[src/rtl/load_store_unit.sv]
// Load/store unit: byte/half/word accesses onto a word-wide DataMemory (RMW for sub-word stores).
// Optional misalignment trap: define LSU_MISALIGN_TRAP_EN.
module load_store_unit #(
    parameter int ADDR_WIDTH = 7,
    parameter bit BIG_ENDIAN = 1'b0
) (
    input  logic                  clock,
    input  logic                  reset,
    input  logic                  req_valid,
    output logic                  req_ready,
    input  logic                  req_write,
    input  logic [1:0]            req_size,
    input  logic                  req_unsigned,
    input  logic [ADDR_WIDTH-1:0] req_addr,
    input  logic [31:0]           req_wdata,
    output logic                  resp_valid,
    output logic [31:0]           resp_rdata,
    output logic [ADDR_WIDTH-1:0] mem_address,
    output logic                  mem_WriteEnable,
    output logic [31:0]           mem_WriteData,
    input  logic [31:0]           mem_MemData
`ifdef LSU_MISALIGN_TRAP_EN
    ,
    output logic                  misalign_err
`endif
);

    typedef enum logic [1:0] {IDLE, READ, WRITE, RESP} state_e;

    state_e                  state_q, state_d;
    logic                    write_q;
    logic [1:0]              size_q;
    logic                    uns_q;
    logic [ADDR_WIDTH-1:0]   addr_q;
    logic [31:0]             wdata_q;
    logic [31:0]             rdata_q;
    logic                    err_q;

    logic                    accept;
    logic                    mis;
    logic                    is_byte, is_half;
    logic [1:0]              a_lo, off;
    logic [4:0]              shamt;
    logic [31:0]             shifted, extracted, mask, merged;

    assign req_ready       = (state_q == IDLE);
    assign accept          = req_valid & req_ready;
    assign resp_valid      = (state_q == RESP);
    assign resp_rdata      = rdata_q;
    assign mem_WriteEnable = (state_q == WRITE);
    assign mem_WriteData   = wdata_q;
    assign mem_address     = {addr_q[ADDR_WIDTH-1:2], 2'b00};

`ifdef LSU_MISALIGN_TRAP_EN
    assign mis = ((req_size == 2'b01) & req_addr[0]) |
                 (req_size[1] & (|req_addr[1:0]));
    assign misalign_err = err_q;
`else
    assign mis = 1'b0;
`endif

    // Lane offset of the datum's least-significant byte within the word
    assign is_byte = (size_q == 2'b00);
    assign is_half = (size_q == 2'b01);

    always_comb begin
        a_lo = 2'b00;
        off  = 2'b00;
        if (is_byte) begin
            a_lo = addr_q[1:0];
            off  = BIG_ENDIAN ? 2'd3 - a_lo : a_lo;
        end else if (is_half) begin
            a_lo = {addr_q[1], 1'b0};
            off  = BIG_ENDIAN ? 2'd2 - a_lo : a_lo;
        end
    end

    assign shamt   = {off, 3'b000};
    assign shifted = mem_MemData >> shamt;

    always_comb begin
        extracted = mem_MemData;
        mask      = 32'hFFFF_FFFF;
        if (is_byte) begin
            extracted = {{24{~uns_q & shifted[7]}}, shifted[7:0]};
            mask      = 32'h0000_00FF << shamt;
        end else if (is_half) begin
            extracted = {{16{~uns_q & shifted[15]}}, shifted[15:0]};
            mask      = 32'h0000_FFFF << shamt;
        end
        merged = (mem_MemData & ~mask) | ((wdata_q << shamt) & mask);
    end

    always_comb begin
        state_d = state_q;
        unique case (state_q)
            IDLE: begin
                if (accept) begin
                    if (mis)
                        state_d = RESP;
                    else if (req_write & req_size[1])
                        state_d = WRITE;
                    else
                        state_d = READ;
                end
            end
            READ:    state_d = write_q ? WRITE : RESP;
            WRITE:   state_d = RESP;
            RESP:    state_d = IDLE;
            default: state_d = IDLE;
        endcase
    end

    always_ff @(posedge clock or posedge reset) begin
        if (reset)
            state_q <= IDLE;
        else
            state_q <= state_d;
    end

    always_ff @(posedge clock or posedge reset) begin
        if (reset) begin
            write_q <= 1'b0;
            size_q  <= 2'b00;
            uns_q   <= 1'b0;
            addr_q  <= '0;
            wdata_q <= '0;
            rdata_q <= '0;
            err_q   <= 1'b0;
        end else begin
            if (accept) begin
                write_q <= req_write;
                size_q  <= req_size;
                uns_q   <= req_unsigned;
                addr_q  <= req_addr;
                wdata_q <= req_wdata;
                err_q   <= mis;
                if (mis)
                    rdata_q <= '0;
            end
            // wdata_q doubles as the merge buffer for sub-word stores
            if (state_q == READ) begin
                if (write_q)
                    wdata_q <= merged;
                else
                    rdata_q <= extracted;
            end
            if (state_q == WRITE)
                rdata_q <= '0;
        end
    end

endmodule
[config.mk]
export PLATFORM = ihp-sg13g2
export DESIGN_NAME = load_store_unit
export DESIGN_NICKNAME = d
export VERILOG_FILES = /design/src/rtl/load_store_unit.sv
export SDC_FILE = /design/constraint.sdc
export NUM_CORES = 1
export LEC_CHECK = 0
export ABC_CLOCK_PERIOD_IN_PS = 3350
export BUFFER_PORTS_ARGS = -buffer_cell sg13g2_buf_2
export CAP_MARGIN = 20
export CORE_ASPECT_RATIO = 0.6
export CORE_MARGIN = 24
export CORE_UTILIZATION = 59
export DETAILED_ROUTE_END_ITERATION = 16
export PLACE_DENSITY_LB_ADDON = 0.08
export SLEW_MARGIN = 40
export SYNTH_ARGS = -nofsm -noshare
export SYNTH_HDL_FRONTEND = slang
export SYNTH_SLANG_ARGS = --single-unit
[constraint.sdc]
create_clock -name clock -period 3.35 [get_ports clock]
set_input_delay 0.1675 -clock clock [delete_from_list [all_inputs] [get_ports clock]]
set_output_delay 0.1675 -clock clock [all_outputs]
set_load 0.01 [all_outputs]
Word level (Yosys, flattened, before mapping)

Index checks and enable logic that the tools add are counted.

Equality and inequality tests: 6
Mux-type cells: 16
Reductions and logical operators: 4
Shifts and indexed selects: 4
Bitwise gates (word level): 9

Operators with widths:

| kind                    | number |
|---|---|
| $mux W32                | 10 |
| $and A32 B32 Y32        | 2 |
| $not A32 Y32            | 1 |
| $or A32 B32 Y32         | 1 |
| $shl A16 B5 Y32 const A | 1 |
| $shl A32 B5 Y32         | 1 |
| $shl A8 B5 Y32 const A  | 1 |
| $shr A32 B5 Y16         | 1 |
| $mux W2                 | 4 |
| $pmux W2 S4             | 1 |
| $and A1 B1 Y1           | 4 |
| $eq A2 B1 Y1 const B    | 2 |
| $eq A2 B2 Y1 const B    | 2 |
| $logic_not A2 Y1        | 2 |
| $ne A2 B1 Y1 const B    | 1 |
| $ne A2 B2 Y1 const B    | 1 |
| $reduce_and A2 Y1       | 1 |
| $reduce_bool A2 Y1      | 1 |
| $mux W1                 | 1 |
| $not A1 Y1              | 1 |

Bits of input ports: 78
Logic and storage cells: 46
Output and inout bits: 74
Register bits: 77

Logic depth before layout (Yosys ltp)

Gate-level depths: netlist of run 1.

Word-level depth: 11
Depth in mapped cells: 9
Depth with buffers taken out: 4

Worst setup path after synthesis of run 1

Ideal clock, no wire load.

Path type: reg-to-reg
From: register state_q[1]
To: register rdata_q[10], in the netlist resp_rdata[10]
Setup time: 0.126 ns
Stages on the path, launching flop included: 10
Arrival: 0.990 ns
Clock period less this slack: 1.116 ns
Path buffers: 5
Data required time: 3.224 ns
Slack: 2.234 ns
Cells stage by stage: dfrbpq_1 -> buf_8 -> or2_1 -> buf_4 -> or2_1 -> buf_4 -> or4_1 -> buf_4 -> buf_8 -> o21ai_1

Word-level cells in the longest chain between the ends: 3
Elaborated cells between the ends (all ways): 6
Classes of those cells: eq/ne: 3; mux: 1; reduce/logical: 2

RTL lines:

| what                                                                | RTL line | text |
|---|---|---|
| start: declaration                                                  | 30       | `state_e state_q, state_d;` |
| start signal: assignment                                            | 118      | `state_q <= state_d;` |
| $eq A2 B2 Y1 / $eq A2 B1 Y1 (equally long branches)                 | 148, 142 |  |
| $ne A2 B2 Y1 (no line) / $reduce_bool A2 Y1 (equally long branches) | -        |  |
| $reduce_and A2 Y1 (no line)                                         | -        |  |
| end signal: assignment                                              | 146      | `rdata_q <= extracted;` |
| end: declaration                                                    | 36       | `logic [31:0] rdata_q;` |

Parallel ways exist; a longest one is shown, timed or not.
A chain may end at the register's enable or synchronous reset.

Worst setup path in the final report of run 1

From: register state_q[0]
To: register rdata_q[16], in the netlist resp_rdata[16]

Same word-level chain as after synthesis.

==> results of run 1 <==
-- synthesized netlist by cell type (all sizes together), types with 2 or more instances --
master / n / area share
o21ai: 114 / 0.11
dfrbpq: 77 / 0.40
buf: 75 / 0.081
inv: 61 / 0.035
a221oi: 57 / 0.088
nand2b: 52 / 0.050
nand3: 41 / 0.039
nor2: 37 / 0.030
nand2: 28 / 0.022
a21oi: 20 / 0.020
a21o: 19 / 0.026
mux2: 17 / 0.033
and2: 13 / 0.012
nor4: 10 / 0.013
a22oi: 9 / 0.010
nand3b: 9 / 0.012
nor2b: 5 / 0.0048
and3: 3 / 0.0040
or2: 3 / 0.0029
nor3: 2 / 0.0027
or3: 2 / 0.0027
-- worst paths after layout --
kind	slack [ns]	end	depth (start not counted)
setup / recovery	1.63	resp_rdata[16]	7
hold / removal	0.05	size_q[1]	3
setup reg to reg	1.63	resp_rdata[16]	7
hold reg to reg	0.29	resp_rdata[6]	2
max in group asynchronous	2.33	mem_WriteData[29]	5
min in group asynchronous	0.29	addr_q[5]	2
-- per-layer routing --
layer   up-vias  share of wire  track usage
Metal1     2696              -            -
Metal2     2667           0.45        0.281
Metal3      376           0.47        0.206
Metal4       16          0.075      0.00883
Metal5        -         0.0063      0.00146
-- registers in the layout, summed over array words and instances, names as in the netlist --
signal	flops
mem_WriteData	32
resp_rdata	32
addr_q	7
size_q	2
state_q	2
uns_q	1
write_q	1
-- worst max-delay path: stages (launching register included) --
cell and delay (ns):
dfrbpq_1 0.24, buf_1 0.20, inv_1 0.18, or2_1 0.21
or4_1 0.23, buf_1 0.15, buf_1 0.20, o21ai_1 0.16
-- area by class of cell --
class | instances | area, sq um | share of cell area
Multi-Input combinational cell | 442 | 4560 | 0.402
Sequential cell | 77 | 3770 | 0.333
Timing Repair Buffer | 224 | 1900 | 0.167
Clock buffer | 17 | 749 | 0.0661
Inverter | 61 | 332 | 0.0293
Clock inverter | 3 | 16.3 | 0.00144
Tie cell | 2 | 14.5 | 0.00128
-- where the power goes --
| group | internal (mW) | switching, mW |
|---|---|---|
| logic | 0.810 | 1.27 |
| clock network | 0.717 | 0.317 |
| registers | 1.77 | 0.210 |
| total | 3.30 | 1.80 |
-- kinds of logic (layout without fill, tap and decap cells) --
group | after synthesis | after routing | synth area share
AO/OA/AOI/OAI | 219 | 219 | 0.254
AND/OR/NAND/NOR | 206 | 206 | 0.197
multiplexers | 17 | 17 | 0.0327
buffers and inverters | 136 | 305 | 0.116
other | 1 | 2 | 0.000769
flip-flops | 77 | 77 | 0.400
-- per-stage QoR --
step	hold WS [ns]	worst slack [ns]	cells	util
after detailed placement	0.287	1.72	806	0.686
after global routing	0.0339	1.55	826	0.735
after floorplan	0.263	1.64	657	-
after CTS	0.0374	1.70	826	0.735
final	0.0482	1.63	826	0.735
after global placement	0.282	1.84	806	0.686
==> summary.md, run 1 <==
| Metric | Value |
|---|---|
| Status | `finished, violations left` |
| Violated checks | `fanout limit` |
| Metal3 wire length | `13,500 um` |
| Vias in the first global route | `5,718` |
| Syn. warnings | `1` |
| Overflow after GRT | `0` |
| Post-synthesis sequential area ratio | `0.400` |
| Initial antenna violation count | `0` |
| Area Growth Syn to Fin | `20.2%` |
| HPWL Detailed | `23,000 um` |
| VDD IR max | `13.6 mV` |
| Clock Latency Late Sink | `0.30 ns` |
| # rows | `25` |
| Final Hold Viols | `0` |
| Clock skew | `0.00445 ns` |
| CTS Buffer Depth | `2` |
| Max-fanout violation count | `1` |
| Layout cell share with drive strength beyond 1 | `0.212` |
| ANT cells | `0` |
| Period utilization | `0.513` |
| GRT Util Overall | `0.122` |
| Routed WL | `28,600 um` |
| Leak Pwr | `329 nW` |
| DR WL Metal4 | `2150 um` |
| Commonest non-fill, non-tap cell in the layout | `buf_2` |
| Metal2 Wirelength | `12,800 um` |
| Max_cap viols | `0` |
| Num CTS Buffers | `17` |
| CTS tree | `done` |
| HP Start | `req_size[1]` |
| Finish-stage setup viols | `0` |
| Die area | `30,800 sq um` |
| Post-DRT Antenna Nets | `0` |
| Design area | `11,300 sq um` |
| Avg Cell Area, Syn | `14.4 sq um` |
| Most frequent cells in the layout | `buf_2 (150), o21ai_1 (114), dfrbpq_1 (77)` |
| Largest net degree at the start of global routing | `17` |
| RSZ-0062 raised after global routing | `false` |
| Seq cells post-synth | `77` |
| Least-Margin Pin Slew | `0.422 ns` |
| Setup CP Type | `register to register` |
| Startpoint Class | `register` |
| First-pass GRT wire length | `42,800 um` |
| Crit Path Max Fanout | `8` |
| H-Tree Depth | `4` |
| Worst EP required | `3.50 ns` |
| I/O Pins | `152` |
| PD cells | `449 nW/um^2` |
| Die H | `146 um` |
| Tapcell count | `0` |
| Worst Path Arrival | `1.87 ns` |
| Starting Density | `0.612` |
| Reg clk slew, reported paths | `0.03 ns` |
| Initial drt markers | `698` |
| DR pass1 iterations | `5` |
| Resize count post-CTS | `0` |
| Mapped cell area | `9440 sq um` |
| Worst Hold Class | `input port to register` |
| Synth Instances | `656` |
| Port Buf Inserts | `149` |
| Fin crit period | `1.72 ns` |
| Reg-to-Reg Start | `state_q[0]` |
| Nets | `903` |
| Die width | `211 um` |
| Fmax | `0.582 GHz` |
| Hold-fix buffers, CTS | `0` |
| Slew Limit Fails | `0` |
| Post-synth cell types | `31` |
| Ys flop type | `dfrbpq_1` |
| CTS root buf | `buf_8` |
| Power Total | `5.09 mW` |
| Drt via density | `6.97` |
| Relative slew slack | `0.832` |
| Drt wl/cell | `34.6 um` |
| DR DRC count | `0` |
| Setup crit start | `state_q[0]` |
| Buffer count from post-CTS setup fixing | `0` |
| Core box area | `15,400 sq um` |
| Placer Congestion | `0.584` |
| Placed cell areas | `10,600 sq um` |
| Setup TNS | `0 ns` |
| Vias post-DR | `5,755` |
| Fillers | `743` |
| CTS sink count | `77` |
| Crit end category | `register` |
Note: power is estimated with default switching activity, not from simulation.
==> run 2: changes to the inputs <==
Settings changed: ABC_CLOCK_PERIOD_IN_PS 3350 to 1450, CORE_UTILIZATION 59 to 50.
Clock period 3.35 ns to 1.45 ns, I/O delays scaled along.
==> run 2 against run 1 <==
The run still ends with fanout limit unresolved. Clock power increased by 130%. Cell count increased by 6.1%. Fmax increased by 26%. Sequential power increased by 130%. Setup slack got worse by 1.5 ns. Die area increased by 13%. Sequential share of layout area decreased by 1.9 points. Clock skew about the same. Hold slack got worse by 0.023 ns. Global-route usage decreased by 1.1 points. Largest power group unchanged.
==> summary.md, run 2 (synthesis gave the netlist of run 1 again) <==
| Metric | Value |
|---|---|
| CTS sink count | `77 (unchanged)` |
| Crit-path leading delay family | `buffers and inverters` |
| Placer Congestion | `0.604 (+3.5%)` |
| Int Pwr | `7.76 mW (+140%)` |
| Most frequent CP cell | `buf_1` |
| Commonest non-fill, non-tap cell in the layout | `buf_2` |
| Finish-stage setup viols | `0 (unchanged)` |
| Fin crit period | `1.36 ns (-0.355 ns)` |
| Die H | `154 um (+5.8%)` |
| Sequential power share | `0.386 (-0.003)` |
| # rows | `27 (+8.0%)` |
| CTS root buf | `buf_8` |
| Crit-path max cell delay | `0.26 ns (+0.02 ns)` |
| HPWL Detailed | `23,500 um (+2.1%)` |
| Status | `finished, violations left` |
| Violated checks | `fanout limit` |
| GRT Util Overall | `0.111 (-0.0109)` |
| DR pass1 iterations | `4 (-1)` |
| CTS tree | `done` |
| H-Tree Depth | `4 (unchanged)` |
| Initial antenna violation count | `0 (unchanged)` |
| Clock Latency Late Sink | `0.30 ns (about the same)` |
| PD cells | `991 nW/um^2 (+120%)` |
| Placed cell areas | `10,700 sq um (+1.5%)` |
| Drt via density | `6.62 (-5.1%)` |
| P_sw | `4.16 mW (+130%)` |
| Footprint of the multi-input gates | `4560 sq um (unchanged)` |
| Routed WL | `29,400 um (+2.8%)` |
| Register area | `3770 sq um (unchanged)` |
| Worst Path Arrival | `1.54 ns (-0.33 ns)` |
| Crit end category | `register` |
| Max_cap viols | `0 (unchanged)` |
| Worst EP required | `1.62 ns (-1.88 ns)` |
| Vias post-DR | `5,795 (+0.70%)` |
| Tapcell count | `0 (unchanged)` |
| Startpoint Class | `register` |
| Worst path bufs/invs | `3 (-1)` |
| Initial drt markers | `512 (-27%)` |
| Setup CP Type | `register to register` |
| Vias in the first global route | `5,892 (+3.0%)` |
| Worst Hold Class | `input port to register` |
| Overflow after GRT | `0 (unchanged)` |
| Critical-path cell list | `buf_1, buf_1, buf_1, nand2b_1, o21ai_1, a221oi_1, o21ai_1` |
| I/O Pins | `152 (unchanged)` |
| Leak Pwr | `457 nW (+39%)` |
| Largest net degree at the start of global routing | `17 (unchanged)` |
| First-pass GRT wire length | `43,800 um (+2.3%)` |
| Crit Path Max Fanout | `8 (unchanged)` |
| Fmax | `0.733 GHz (+26%)` |
| Die width | `225 um (+6.7%)` |
| Drt wl/cell | `33.6 um (-3.1%)` |
| Most frequent cells in the layout | `buf_2 (164), o21ai_1 (114), dfrbpq_1 (77), buf_1 (77), inv_1 (62)` |
| Die area | `34,800 sq um (+13%)` |
| Final Hold Viols | `0 (unchanged)` |
| Period utilization | `0.941 (+0.427)` |
| Area Growth Syn to Fin | `27.5%` |
| Slowest CP cell | `dfrbpq_1` |
| Port Buf Inserts | `149 (unchanged)` |
| Design area | `12,000 sq um (+6.1%)` |
| Clock skew | `0.00437 ns (-0.0000774 ns)` |
| ANT cells | `0 (unchanged)` |
| Relative slew slack | `0.821 (-0.0107)` |
| Power share of the clock group | `0.199 (-0.004)` |
| Num CTS Buffers | `17 (unchanged)` |
| Reg clk slew, reported paths | `0.03 ns (about the same)` |
| Logic pwr share | `0.416 (+0.008)` |
| Setup TNS | `0 ns (unchanged)` |
| CTS Buffer Depth | `2 (unchanged)` |
| Nets | `953 (+5.5%)` |
| Starting Density | `0.522 (-0.0899)` |
| Least-Margin Pin Slew | `0.449 ns (+0.0269 ns)` |
| Layout cell share with drive strength beyond 1 | `0.220 (+0.00846)` |
| Core box area | `18,100 sq um (+17%)` |
| DR DRC count | `0 (unchanged)` |
| RSZ-0062 raised after global routing | `false` |
| VDD IR max | `20.6 mV (+51%)` |
| Fillers | `943 (+27%)` |
| Switch share | `0.349 (-0.00345)` |
| Post-DRT Antenna Nets | `0 (unchanged)` |
| Slew Limit Fails | `0 (unchanged)` |
| Max-fanout violation count | `1 (unchanged)` |
## run 2: cell count changes in the layout (fill, tap and decap cells not counted)
cell	delta
buf_2	+14
dlygate4sd3_1	+31
inv_2	+2
buf_4	+2
inv_1	-2
buf_1	+3
## run 2: path summary, 6_finish.rpt
path,from,endpoint,slack [ns],cells past startpoint
min in group asynchronous,reset,resp_rdata[4],0.07,2
max in group asynchronous,reset,resp_rdata[24],0.93,4
worst min register to register,resp_rdata[2],resp_rdata[2],0.29,2
worst max-delay path,addr_q[1],resp_rdata[6],0.09,7
worst min-delay path,req_wdata[7],mem_WriteData[7],0.03,3
worst max register to register,addr_q[1],resp_rdata[6],0.09,7
## run 2: power by group through the flow
stage / sequential (mW) / combinational (mW) / clock [mW]
finish: 4.60 / 4.95 / 2.37
global route: 4.67 / 5.39 / 2.49
CTS: 4.59 / 4.84 / 2.40
detailed placement: 4.61 / 4.74 / 0
global placement: 4.59 / 4.67 / 0
floorplan: 4.54 / 3.24 / 0
## run 2: per-stage QoR
stage               instances   util  setup WS [ns]  hold slack, ns  power (mW)
floorplan                 657      -          0.334           0.168        7.79
global placement          824  0.594          0.152           0.238        9.25
detailed placement        824  0.594          0.111           0.243        9.35
CTS                       875  0.664      0.0000270          0.0157        11.8
global route              876  0.665       0.000570          0.0243        12.6
finish                    876  0.665         0.0861          0.0250        11.9
## run 2: layout make-up
class | instances | share of cell area
clock buffers | 17 | 0.0623
repair buffers | 274 | 0.215
tie cells | 2 | 0.00121
flip-flops and latches | 77 | 0.314
inverters | 61 | 0.0279
clock inverters | 3 | 0.00136
multi-input cells | 442 | 0.379
## run 2: worst register-to-register path, stage by stage (launching register included)
cell and delay [ns]:
dfrbpq_1 0.26, buf_1 0.17, buf_1 0.19, buf_1 0.21, nand2b_1 0.12, o21ai_1 0.07, a221oi_1 0.14, o21ai_1 0.09
## run 2: repair_timing
action,CTS,global route
setup endpoints to repair,0,6
gates resized for setup,0,4
setup buffers,0,1
hold buffers,31,0
hold endpoints to repair,26,0
## run 2: routing by layer
layer   vias to the layer above  track usage  routed length, um
Metal1                     2800            -                  -
Metal2                     2723        0.256              13700
Metal3                      259        0.194              14300
Metal4                       13      0.00228               1310
Metal5                        -            0                 80
==> run 3: changes to the inputs <==
==> constraint.sdc (replaced) <==
create_clock -name clock -period 1.45 [get_ports clock]
set_input_delay 0.29 -clock clock [delete_from_list [all_inputs] [get_ports clock]]
set_output_delay 0.29 -clock clock [all_outputs]
set_load 0.01 [all_outputs]
==> run 3 against run 2 <==
The run still ends with fanout limit unresolved. Count of clock-buffer cells in the layout did not move. Setup slack better by 0.010 ns. Clock skew increased by 0.0031 ns. Register-to-register slack is essentially flat. Sequential share of layout area rose by 1.3 points. Cell area decreased by 3.9%. Non-clock buffer count is 32 lower. First-iteration DRC count grew 10%. Critical path depth down 3. Core utilization decreased by 2.6 points. Largest cell class unchanged.
==> summary.md, run 3 (synthesis gave the netlist of run 1 again) <==
| Metric | Value |
|---|---|
| Least-Margin Pin Slew | `0.405 ns (-0.0440 ns)` |
| Finish-stage setup viols | `0 (unchanged)` |
| Max_cap viols | `0 (unchanged)` |
| Die width | `225 um (unchanged)` |
| Post-DRT Antenna Nets | `0 (unchanged)` |
| Initial drt markers | `564 (+10%)` |
| P_sw | `4.19 mW (+0.75%)` |
| Max-fanout violation count | `1 (unchanged)` |
| Starting Density | `0.522 (unchanged)` |
| Crit-path max cell delay | `0.27 ns (about the same)` |
| CTS root buf | `buf_8` |
| Crit-path leading delay family | `simple AND/OR/NAND/NOR gates` |
| Register area | `3770 sq um (about the same)` |
| Nets | `921 (-3.4%)` |
| Relative slew slack | `0.838 (+0.0175)` |
| PD cells | `1030 nW/um^2 (+4.2%)` |
| Overflow after GRT | `0 (unchanged)` |
| Most frequent cells in the layout | `buf_2 (165), o21ai_1 (114), dfrbpq_1 (76)` |
| HPWL Detailed | `24,100 um (+2.7%)` |
| Die area | `34,800 sq um (unchanged)` |
| Setup CP Type | `register to register` |
| VDD IR max | `39.1 mV (+90%)` |
| Drt via density | `6.78 (+2.5%)` |
| Footprint of the multi-input gates | `4570 sq um (+0.12%)` |
| Metal3 Use GR | `0.194 (about the same)` |
| Port Buf Inserts | `149 (unchanged)` |
| Status | `finished, violations left` |
| Critical-path cell list | `nand3b_1, nor2_2, a21oi_1, a221oi_1` |
| Slew Limit Fails | `0 (unchanged)` |
| Crit Path Max Fanout | `8 (unchanged)` |
| Die H | `154 um (unchanged)` |
| Drt wl/cell | `35.0 um (+4.2%)` |
| First-pass GRT wire length | `43,500 um (-0.61%)` |
| Final non-filler cell total | `844 (-3.7%)` |
| Switch share | `0.351 (+0.00216)` |
| Worst Hold Slack | `0.163 ns (+0.138 ns)` |
| CTS sink count | `77 (unchanged)` |
| ANT cells | `0 (unchanged)` |
| GRT Metal4 Usage | `0.00520 (+0.00292)` |
| Worst Path Arrival | `1.50 ns (-0.04 ns)` |
| I/O Pins | `152 (unchanged)` |
| Vias in the first global route | `5,824 (-1.2%)` |
| Commonest non-fill, non-tap cell in the layout | `buf_2` |
| Routed WL | `29,500 um (+0.37%)` |
| CTS Buffer Depth | `2 (unchanged)` |
| GRT busiest layer | `Metal2` |
| Num CTS Buffers | `17 (unchanged)` |
| Reg clk slew, reported paths | `0.03 ns (about the same)` |
| Tapcell count | `0 (unchanged)` |
| Setup ws final | `0.0966 ns (+0.0105 ns)` |
| RSZ-0062 raised after global routing | `false` |
| Crit end category | `register` |
| DR DRC count | `0 (unchanged)` |
| Largest net degree at the start of global routing | `17 (unchanged)` |
| # rows | `27 (unchanged)` |
| Int Pwr | `7.74 mW (-0.20%)` |
| Clock skew | `0.00748 ns (+0.00311 ns)` |
| Sequential power share | `0.386 (about the same)` |
| Slowest CP cell | `nand3b_1` |
| Leak Pwr | `471 nW (+3.0%)` |
| Startpoint Class | `register` |
| Vias post-DR | `5,723 (-1.2%)` |
| Power share of the clock group | `0.199 (about the same)` |
| Metal2 Usage GRT | `0.250 (-0.00622)` |
| Worst path bufs/invs | `0 (-3)` |
| Violated checks | `fanout limit` |
| Logic pwr share | `0.415 (about the same)` |
| Area Growth Syn to Fin | `22.5%` |
| H-Tree Depth | `4 (unchanged)` |
| CTS tree | `done` |
| Period utilization | `0.933 (-0.00723)` |
| DR pass1 iterations | `5 (+1)` |
| Dpl cells | `824 (unchanged)` |
| Final Hold Viols | `0 (unchanged)` |
| Worst EP required | `1.60 ns (-0.02 ns)` |
| Worst Hold Class | `input port to register` |
| Setup TNS | `0 ns (unchanged)` |
| Fmax | `0.739 GHz (+0.77%)` |
| Layout cell share with drive strength beyond 1 | `0.235 (+0.0143)` |
| Placer Congestion | `0.569 (-5.8%)` |
| Fillers | `1,003 (+6.4%)` |
| GRT Util Overall | `0.111 (-0.000444)` |
| Initial antenna violation count | `0 (unchanged)` |
| Clock Latency Late Sink | `0.30 ns (about the same)` |
| Core box area | `18,100 sq um (unchanged)` |
| Fin crit period | `1.35 ns (-0.0105 ns)` |
| Setup WS pre-CTS | `0.135 ns (+0.0242 ns)` |
==> run 3: through the flow <==
step	utilization	total power, mW	cell area [sq um]
2_1_floorplan	-	7.79	9450
3_3_place_gp	0.596	9.31	10800
3_5_place_dp	0.596	9.43	10800
4_1_cts	0.639	11.8	11500
5_1_grt	0.639	12.5	11600
6_report	0.639	11.9	11600
==> run 3: metal layers <==
metal   up-vias  wire length [um]
Metal3      264             14400
Metal1     2738                 -
Metal4       11              1410
Metal5        -               102
Metal2     2710             13600
==> run 3: power by group through the flow <==
stage	clock network, mW	registers, mW	logic (mW)
6_report	2.37	4.61	4.96
2_1_floorplan	0	4.54	3.24
3_3_place_gp	0	4.59	4.71
5_1_grt	2.48	4.68	5.38
4_1_cts	2.39	4.59	4.86
3_5_place_dp	0	4.61	4.82
==> run 3: final cells by class <==
| type | instances | area share |
|---|---|---|
| multi-input cells | 442 | 0.395 |
| repair buffers | 242 | 0.182 |
| clock buffers | 17 | 0.0648 |
| tie cells | 2 | 0.00126 |
| clock inverters | 3 | 0.00141 |
| flip-flops and latches | 77 | 0.327 |
| inverters | 61 | 0.0290 |
==> run 3: worst register-to-register path, stage delays in order, from the launching register on <==
cell      delay [ns]
dfrbpq_1        0.25
nand3b_1        0.27
nor2_2          0.24
a21oi_1         0.27
a221oi_1        0.18
==> run 3: final timing paths <==
kind                               startpoint           endpoint  slack (ns)  cells past startpoint
worst max-delay path                  write_q   mem_WriteData[4]         0.1                      4
worst min-delay path              req_addr[1]          addr_q[1]        0.16                      3
worst max register to register        write_q   mem_WriteData[4]         0.1                      4
worst min register to register  resp_rdata[4]      resp_rdata[4]        0.29                      2
max in group asynchronous               reset  mem_WriteData[17]        0.73                      4
min in group asynchronous               reset      resp_rdata[8]        0.27                      2
==> run 3: what timing repair did <==
item                       4_1_cts  5_1_grt
setup buffers                    0        0
setup endpoints to repair        0        3
gates resized for setup          0        4
hold endpoints to repair         0        0
hold buffers                     0        0
